[src/rtl/seq_shifter.sv]
// Multi-cycle shifter: one bit per clock in RUN, result registered on completion.
// Optional build macro SEQ_SHIFTER_ROTATE_EN turns mode 2'b11 into rotate-left.
module seq_shifter #(
    parameter int unsigned WIDTH   = 32,
    parameter int unsigned SHAMT_W = $clog2(WIDTH)
) (
    input  logic               clk,
    input  logic               rst,
    input  logic               start,
    input  logic [WIDTH-1:0]   In,
    input  logic [SHAMT_W-1:0] shamt,
    input  logic [1:0]         mode,
    output logic               busy,
    output logic               done,
    output logic [WIDTH-1:0]   Out
);

    typedef enum logic [1:0] {
        IDLE = 2'd0,
        RUN  = 2'd1,
        DONE = 2'd2
    } state_t;

    state_t             state_q, state_nxt;
    logic [WIDTH-1:0]   work_q, work_nxt, step;
    logic [SHAMT_W-1:0] cnt_q, cnt_nxt;
    logic [1:0]         mode_q, mode_nxt;

    // Single-bit move of the working register for the captured mode.
    always_comb begin
        step = {work_q[WIDTH-2:0], 1'b0};
        case (mode_q)
            2'b01:   step = {1'b0, work_q[WIDTH-1:1]};
            2'b10:   step = {work_q[WIDTH-1], work_q[WIDTH-1:1]};
`ifdef SEQ_SHIFTER_ROTATE_EN
            2'b11:   step = {work_q[WIDTH-2:0], work_q[WIDTH-1]};
`endif
            default: step = {work_q[WIDTH-2:0], 1'b0};
        endcase
    end

    // Next-state and datapath update.
    always_comb begin
        state_nxt = state_q;
        work_nxt  = work_q;
        cnt_nxt   = cnt_q;
        mode_nxt  = mode_q;
        case (state_q)
            IDLE: begin
                if (start) begin
                    work_nxt  = In;
                    cnt_nxt   = shamt;
                    mode_nxt  = mode;
                    state_nxt = (shamt == '0) ? DONE : RUN;
                end
            end
            RUN: begin
                work_nxt = step;
                cnt_nxt  = cnt_q - SHAMT_W'(1);
                if (cnt_q == SHAMT_W'(1)) begin
                    state_nxt = DONE;
                end
            end
            DONE:    state_nxt = IDLE;
            default: state_nxt = IDLE;
        endcase
    end

    // Outputs are registered off the next state so they line up with the state they describe.
    always_ff @(posedge clk or posedge rst) begin
        if (rst) begin
            state_q <= IDLE;
            work_q  <= '0;
            cnt_q   <= '0;
            mode_q  <= 2'b00;
            busy    <= 1'b0;
            done    <= 1'b0;
            Out     <= '0;
        end else begin
            state_q <= state_nxt;
            work_q  <= work_nxt;
            cnt_q   <= cnt_nxt;
            mode_q  <= mode_nxt;
            busy    <= (state_nxt != IDLE);
            done    <= (state_nxt == DONE);
            if (state_nxt == DONE) begin
                Out <= work_nxt;
            end
        end
    end

endmodule

[config.mk]
export PLATFORM = ihp-sg13g2
export DESIGN_NAME = seq_shifter
export DESIGN_NICKNAME = d
export VERILOG_FILES = /design/src/rtl/seq_shifter.sv
export SDC_FILE = /design/constraint.sdc
export NUM_CORES = 1
export LEC_CHECK = 0
export ABC_CLOCK_PERIOD_IN_PS = 1500
export BUFFER_PORTS_ARGS = -buffer_cell sg13g2_buf_1
export CAP_MARGIN = 10
export CORE_UTILIZATION = 43
export CTS_BUF_LIST = sg13g2_buf_2
export DETAILED_ROUTE_END_ITERATION = 8
export HOLD_SLACK_MARGIN = 0.03
export PLACE_DENSITY_LB_ADDON = 0.08
export SETUP_SLACK_MARGIN = 0.5
export SLEW_MARGIN = 30
export SYNTH_ARGS = -nofsm -noshare
export SYNTH_HDL_FRONTEND = slang
export SYNTH_SLANG_ARGS = --single-unit
[constraint.sdc]
create_clock -name clk -period 1.5 [get_ports clk]
set_input_delay 0.15 -clock clk [delete_from_list [all_inputs] [get_ports clk]]
set_output_delay 0.15 -clock clk [all_outputs]
set_load 0.02 [all_outputs]
==> impl_metrics.csv, run 1 <==
group,metric,value,unit
layout,layout-drive-gt1-share,0.174,
place,dp_hpwl,10.5,mm
run,drv_cap,0,
critical_path,crit_buf_inv,4,
sta,setup_tns,0,ns
drt,metal3WireLength,6.43,mm
clock_tree,cts_made_buffers,17,
drt,ant_nets,0,
die,ios,76,
pwr,finalPower,8.27,mW
sta,finClkSkew,0.0118,ns
critical_path,cpMostUsedCell,"buf_1",
die,die_w,160,um
logic_synthesis,ys_types,28,
logic_synthesis,synth_common_cells,"nand3_1 (94), dfrbpq_1 (74), o21ai_1 (35), mux2_1 (33), nand4_1 (30)",
critical_path,path_max_fanout,4,
clock_tree,cts.sinks,74,
drt,vias,3417,
logic_synthesis,synth_top_area_frac,0.543,
critical_path,slowest_stage,"dfrbpq_2",
global_route,grt_pass1_wl,23.0,mm
clock_tree,cts_tree,"built",
logic_synthesis,synth-seq-cells,74,
place,place.port_buffers,75,
critical_path,cpPeakStageDelay,0.21,ns
place,gp_congestion,0.488,
global_route,track_usage,0.0782,
drt,drt_iter0_drc,184,
layout,area_growth,27.5,%
layout,fin_nets,568,
pwr,p_leak,452,nW
critical_path,worst_setup_path_start_kind,"flop",
drt,top_layer,"Metal5",
layout,multi_input_area,2610,sq um
critical_path,path_cells,"xnor2_1, buf_1, buf_1, buf_1, buf_1, nand3_1, nand4_1, mux2_1",
sta,report.final.slew_viol_count,0,
logic_synthesis,synth-main-ff-cell,"dfrbpq_1",
sta,post-route-period-util,0.729,
logic_synthesis,synth.most_common_cell,"nand3_1",
logic_synthesis,seq_area_frac_synth,0.543,
die,start_util,0.445,
logic_synthesis,synth_warnings,1,
clock_tree,clk_pin_slew,0.06,ns
logic_synthesis,avgSynthCellArea,18.8,sq um
global_route,antenna_found_initial,0,
pwr,cellPowerDensity,972,nW/um^2
sta,finalHoldViolations,0,
sta,worst_slew_pin_slew,0.230,ns
layout,fillCellCount,845,
min_path,hold_class,"in2reg",
logic_synthesis,mappedNetlistNets,397,
sta,fmax,0.915,GHz
clock_tree,clockBufferDepth,2,
layout,n_antenna_cell,0,
drt,via_per_inst,6.34,
global_route,grt_overflow,0,
layout,regArea,3640,sq um
die,tapCellCount,0,
drt,wl_metal2,7.63,mm
sta,setup_viol,0,
drt,wirelength,14.6,mm
sta,hold_slack,0.0707,ns
drt,dr_wl_metal4,546,um
critical_path,required,1.72,ns
drt,drc_errors,0,
sta,rsz0062_at_grt,"true",
clock_tree,clkLatencyLatePin,0.33,ns
clock_tree,root_buffer,"buf_2",
logic_synthesis,yosysTopAreaCell,"dfrbpq_1",
sta,period_needed,1.09,ns
sta,drv_fanout,1,
outcome,violations,"max-fanout violations",
logic_synthesis,syn-cell-area,6670,sq um
critical_path,critPathTopFamily,"buffers and inverters",
die,die_y,160,um
sta,slew_headroom,0.908,
outcome,status,"complete, but fails checks",
logic_synthesis,synth_area_leaders,"dfrbpq_1 (54%), nand3_1 (13%), mux2_1 (9.0%)",
critical_path,cp.arrival,1.31,ns
logic_synthesis,syn_inst,355,
clock_tree,h-tree-depth,4,
die,die_area,25500,sq um
die,core,15000,sq um
critical_path,crit_path_end_kind,"flop",
critical_path,path_class,"reg2reg",
drt,routedWlPerCell,27.1,um
pwr,ir_drop,0.0111,V
die,row_count,32,
drt,firstDrtPassIters,4,
global_route,first_global_vias,3477,
global_route,grt_max_degree,17,
## worst paths after layout
check                               start    endpoint  slack (ns)  cells after the start
worst min register to register     Out[6]      Out[6]        0.32                      1
max in group asynchronous             rst  work_q[28]        0.57                      5
worst max-delay path            mode_q[1]     Out[12]        0.41                      8
min in group asynchronous             rst  work_q[10]        0.43                      3
worst min-delay path               In[31]  work_q[31]        0.07                      3
worst max register to register  mode_q[1]     Out[12]        0.41                      8
## per-layer routing
| layer | vias up | GRT usage |
|---|---|---|
| Metal5 | - | 0 |
| Metal2 | 1568 | 0.201 |
| Metal3 | 125 | 0.121 |
| Metal4 | 2 | 0 |
| Metal1 | 1722 | - |
## metrics by stage
step                instances  cell area [sq um]  setup slack [ns]  utilization
floorplan                 355               6680             0.423            -
global placement          460               7330             0.229        0.489
detailed placement        460               7330             0.212        0.489
CTS                       523               8220             0.421        0.549
global route              539               8510             0.310        0.568
finish                    539               8510             0.407        0.568
## state kept, by name, indices dropped and copies added, names as in the netlist
| register | flops |
|---|---|
| work_q | 32 |
| mode_q | 2 |
| state_q | 1 |
| cnt_q | 5 |
| busy | 1 |
| done | 1 |
| Out | 32 |
## logic make-up after synthesis
kind of cell              synth area share
muxes                               0.0897
DFF                                  0.543
xor gates and xnor gates           0.00435
and+or+nand+nor                      0.220
AOI/OAI and AO/OA                   0.0745
buffers and inverters               0.0683
## layout make-up
type                       instances  share of cell area
clock buffer                      26              0.0277
sequential                        74               0.428
multi-input combinational        240               0.307
inverter                           8             0.00576
timing repair buffer             185               0.228
clock inverter                     6             0.00384
## repair_timing
item,CTS,global route
hold buffers,3,1
endpoints found under the hold margin,3,3
gates resized for setup,57,23
setup endpoints to repair,66,67
pin swaps,37,13
setup buffers,28,15
## report_power, final
| part | switching [mW] | internal (mW) |
|---|---|---|
| clock network | 0.468 | 0.346 |
| registers | 0.321 | 3.82 |
| logic | 1.69 | 1.63 |
## worst register-to-register path, delay by kind of cell, from the launching register on
family | cells | stage delay (ns)
simple gates | 2 | 0.16
mux | 1 | 0.14
flops | 1 | 0.21
xor+xnor | 1 | 0.17
buf+inv | 4 | 0.29
## layout by cell type (no fill, tap or decap)
| master | Yosys | routed |
|---|---|---|
| nand4_1 | 30 | 30 |
| dfrbpq_1 | 74 | 66 |
| nand2b_2 | 0 | 1 |
| nand3_1 | 94 | 94 |
| dlygate4sd3_1 | 0 | 4 |
| xor2_1 | 1 | 1 |
| buf_8 | 3 | 18 |
| or2_1 | 2 | 2 |
| nor2b_1 | 2 | 1 |
| xnor2_1 | 1 | 1 |
| buf_1 | 22 | 128 |
| nand2_1 | 4 | 4 |
| and3_1 | 1 | 1 |
| a21o_2 | 1 | 1 |
| inv_1 | 8 | 13 |
| nor4_1 | 2 | 1 |
| a21o_1 | 2 | 2 |
| and2_1 | 2 | 2 |
| a221oi_1 | 7 | 7 |
| a21oi_1 | 3 | 3 |
| inv_4 | 0 | 1 |
| nand2b_1 | 6 | 5 |
| mux2_1 | 33 | 33 |
| nor4_2 | 0 | 1 |
| a22oi_1 | 1 | 1 |
| buf_2 | 5 | 47 |
| buf_4 | 0 | 10 |
| nor2_1 | 8 | 7 |
| dfrbpq_2 | 0 | 8 |
| nor2_2 | 0 | 1 |
| o21ai_1 | 35 | 35 |
| nand3b_1 | 2 | 2 |
| nor3_1 | 2 | 2 |
| nor2b_2 | 1 | 2 |
| buf_16 | 3 | 4 |
Power figures use the tool's default switching activity.
==> run 2: changes to the inputs <==
Settings changed: ABC_AREA from default to 1, ABC_CLOCK_PERIOD_IN_PS 1500 to 1050.
Clock period 1.5 ns to 1.05 ns, I/O delays scaled along.
==> run 2 against run 1 <==
Against the previous run:
- the run ends with max-fanout violations, negative setup slack unresolved
- die area grew 5.5%
- critical path depth is 1 higher
- sequential cell count unchanged
- via count increased by 14%
- worst hold slack got worse by 0.023 ns
- synthesized cell count up 45%
- wire length increased by 11%
- fmax is 3.4% higher
- total power rose by 76%
- largest power group is now combinational cells
- area after synthesis increased by 7.1%
==> impl_metrics.csv, run 2 <==
group,metric,value,unit
global_route,grt_overflow,0,
logic_synthesis,seq_area_frac_synth,0.507,
global_route,grt_max_degree,17,
die,tapCellCount,0,
global_route,antenna_found_initial,0,
drt,drc_errors,0,
sta,period_needed,1.06,ns
sta,post-route-period-util,1.01,
sta,fmax,0.946,GHz
run,drv_cap,0,
clock_tree,clkLatencyLatePin,0.33,ns
sta,hold_slack,0.0478,ns
drt,firstDrtPassIters,4,
sta,report.final.slew_viol_count,0,
outcome,violations,"max-fanout violations, negative setup slack",
logic_synthesis,syn_inst,514,
logic_synthesis,syn-cell-area,7140,sq um
drt,via_per_inst,5.45,
pwr,cellPowerDensity,1430,nW/um^2
clock_tree,clk_pin_slew,0.07,ns
place,dp_hpwl,11.7,mm
drt,vias,3903,
drt,routedWlPerCell,22.6,um
layout,layout_common_cells,"nand2_1 (106), buf_1 (102), nand3_1 (96)",
sta,finClkSkew,0.0106,ns
drt,ant_nets,0,
logic_synthesis,synth-seq-cells,74,
logic_synthesis,synth_top_area_frac,0.507,
clock_tree,clockBufferDepth,2,
clock_tree,cts_made_buffers,17,
layout,area_growth,42.6,%
global_route,metal3_usage,0.136,
global_route,grt_most_used_layer,"Metal2",
logic_synthesis,avgSynthCellArea,13.9,sq um
critical_path,cp.arrival,1.26,ns
die,die_area,26900,sq um
critical_path,path_class,"reg2reg",
die,row_count,33,
layout,final_common_cell,"nand2_1",
logic_synthesis,synth_area_leaders,"dfrbpq_1 (51%), nand2_1 (14%), nand3_1 (12%)",
layout,final_util,0.637,
global_route,use_metal2,0.213,
global_route,first_global_vias,4102,
layout,top_regs,"Out x32, work_q x32, cnt_q x5",
layout,finalNonFillerCells,716,
logic_synthesis,synth-main-ff-cell,"dfrbpq_1",
global_route,grt_pass1_wl,26.1,mm
drt,drt_iter0_drc,246,
logic_synthesis,yosysTopAreaCell,"dfrbpq_1",
logic_synthesis,synth_common_cells,"nand2_1 (142), nand3_1 (96), dfrbpq_1 (74), nor2_1 (69), inv_1 (42)",
die,ios,76,
pwr,ir_drop,0.0204,V
sta,drv_fanout,1,
sta,finalHoldViolations,0,
critical_path,worst_setup_path_start_kind,"flop",
layout,n_antenna_cell,0,
logic_synthesis,ys_types,22,
place,numPlacedInstances,627,
outcome,status,"complete, but fails checks",
logic_synthesis,synth.most_common_cell,"nand2_1",
sta,slew_headroom,0.900,
place,place.port_buffers,75,
logic_synthesis,synth_warnings,1,
sta,worst_slew_pin_slew,0.250,ns
clock_tree,root_buffer,"buf_2",
clock_tree,h-tree-depth,4,
global_route,track_usage,0.0853,
die,start_util,0.447,
sta,rsz0062_at_grt,"true",
clock_tree,cts.sinks,74,
layout,fillCellCount,872,
pwr,p_leak,440,nW
critical_path,path_max_fanout,8,
layout,fin_nets,754,
sta,setup_ws,-0.00749,ns
logic_synthesis,mappedNetlistNets,556,
critical_path,crit_path_end_kind,"flop",
clock_tree,cts_tree,"built",
min_path,hold_class,"in2reg",
sta,setup_viol,1,
die,die_w,164,um
place,gp_congestion,0.484,
die,core,16000,sq um
die,die_y,164,um
drt,wirelength,16.2,mm
critical_path,required,1.26,ns
layout,layout-drive-gt1-share,0.299,
global_route,grtUsagemetal4,0.000853,
run 2: cell types whose count changed after synthesis, sizes merged, moves of 3 or more:
cell	change
nand2b	-5
o21ai	-27
nand2	+141
mux2	-33
nor2b	+29
a21o	-3
nand4	-29
inv	+36
nor2	+62
a221oi	-7
run 2: worst max-delay path: stages (launching register included):
cell and delay (ns):
dfrbpq_2 0.20, buf_1 0.07, nor2_2 0.08, nand4_1 0.12, buf_2 0.13, nand2_2 0.06, buf_8 0.10, buf_16 0.08
nand2_2 0.05, nand2_2 0.03
run 2: path summary, 6_finish.rpt:
| path | startpoint | to | slack, ns | cells past startpoint |
|---|---|---|---|---|
| max | done | Out[5] | -0.007 | 9 |
| min | In[7] | work_q[7] | 0.05 | 4 |
| max reg2reg | done | Out[5] | -0.007 | 9 |
| min reg2reg | cnt_q[4] | cnt_q[4] | 0.31 | 2 |
| max in group asynchronous | rst | work_q[1] | 0.57 | 3 |
| min in group asynchronous | rst | work_q[7] | 0.12 | 3 |
run 2: cells by family (layout without fill, tap and decap cells):
family | Yosys count | count (layout) | share of synthesized area
and+or+nand+nor | 347 | 347 | 0.388
AOI/OAI and AO/OA | 15 | 15 | 0.0195
buffers and inverters | 75 | 277 | 0.0785
xor gates and xnor gates | 3 | 3 | 0.00610
DFF | 74 | 74 | 0.507
run 2: what timing repair did:
item | CTS | global route
setup buffers | 49 | 7
cloned | 0 | 0
hold endpoints to repair | 12 | 11
pin swaps | 15 | 7
resized for setup | 168 | 43
setup endpoints to repair | 108 | 108
hold buffers | 7 | 3
run 2: power by group:
part           switching (mW)  internal (mW)
Clock                   0.638          0.332
Combinational            3.42           3.79
Sequential              0.477           5.91
run 2: layout make-up:
| cell class | instances | area (sq um) | share of cell area |
|---|---|---|---|
| multi-input cells | 365 | 3150 | 0.310 |
| repair buffers | 210 | 2880 | 0.283 |
| flip-flops and latches | 74 | 3690 | 0.362 |
| inverters | 44 | 278 | 0.0272 |
| clock buffers | 17 | 154 | 0.0151 |
| clock inverters | 6 | 32.7 | 0.00321 |
run 2: stage by stage:
| step | power, mW | TNS [ns] | setup WS [ns] | cell area [sq um] |
|---|---|---|---|---|
| 2_1_floorplan | 9.45 | 0 | 0.0578 | 7230 |
| 3_5_place_dp | 11.1 | -0.0649 | -0.0270 | 8210 |
| 5_1_grt | 15.5 | -2.03 | -0.0851 | 10200 |
| 4_1_cts | 14.2 | 0 | 0.0763 | 9860 |
| 6_report | 14.6 | -0.00749 | -0.00749 | 10200 |
| 3_3_place_gp | 11.0 | 0 | 0.0187 | 8210 |
run 2: routing by layer:
layer	wire length [um]	part of all wire
Metal2	8570	0.53
Metal3	7190	0.44
Metal4	428	0.026
Metal5	11	0.00068
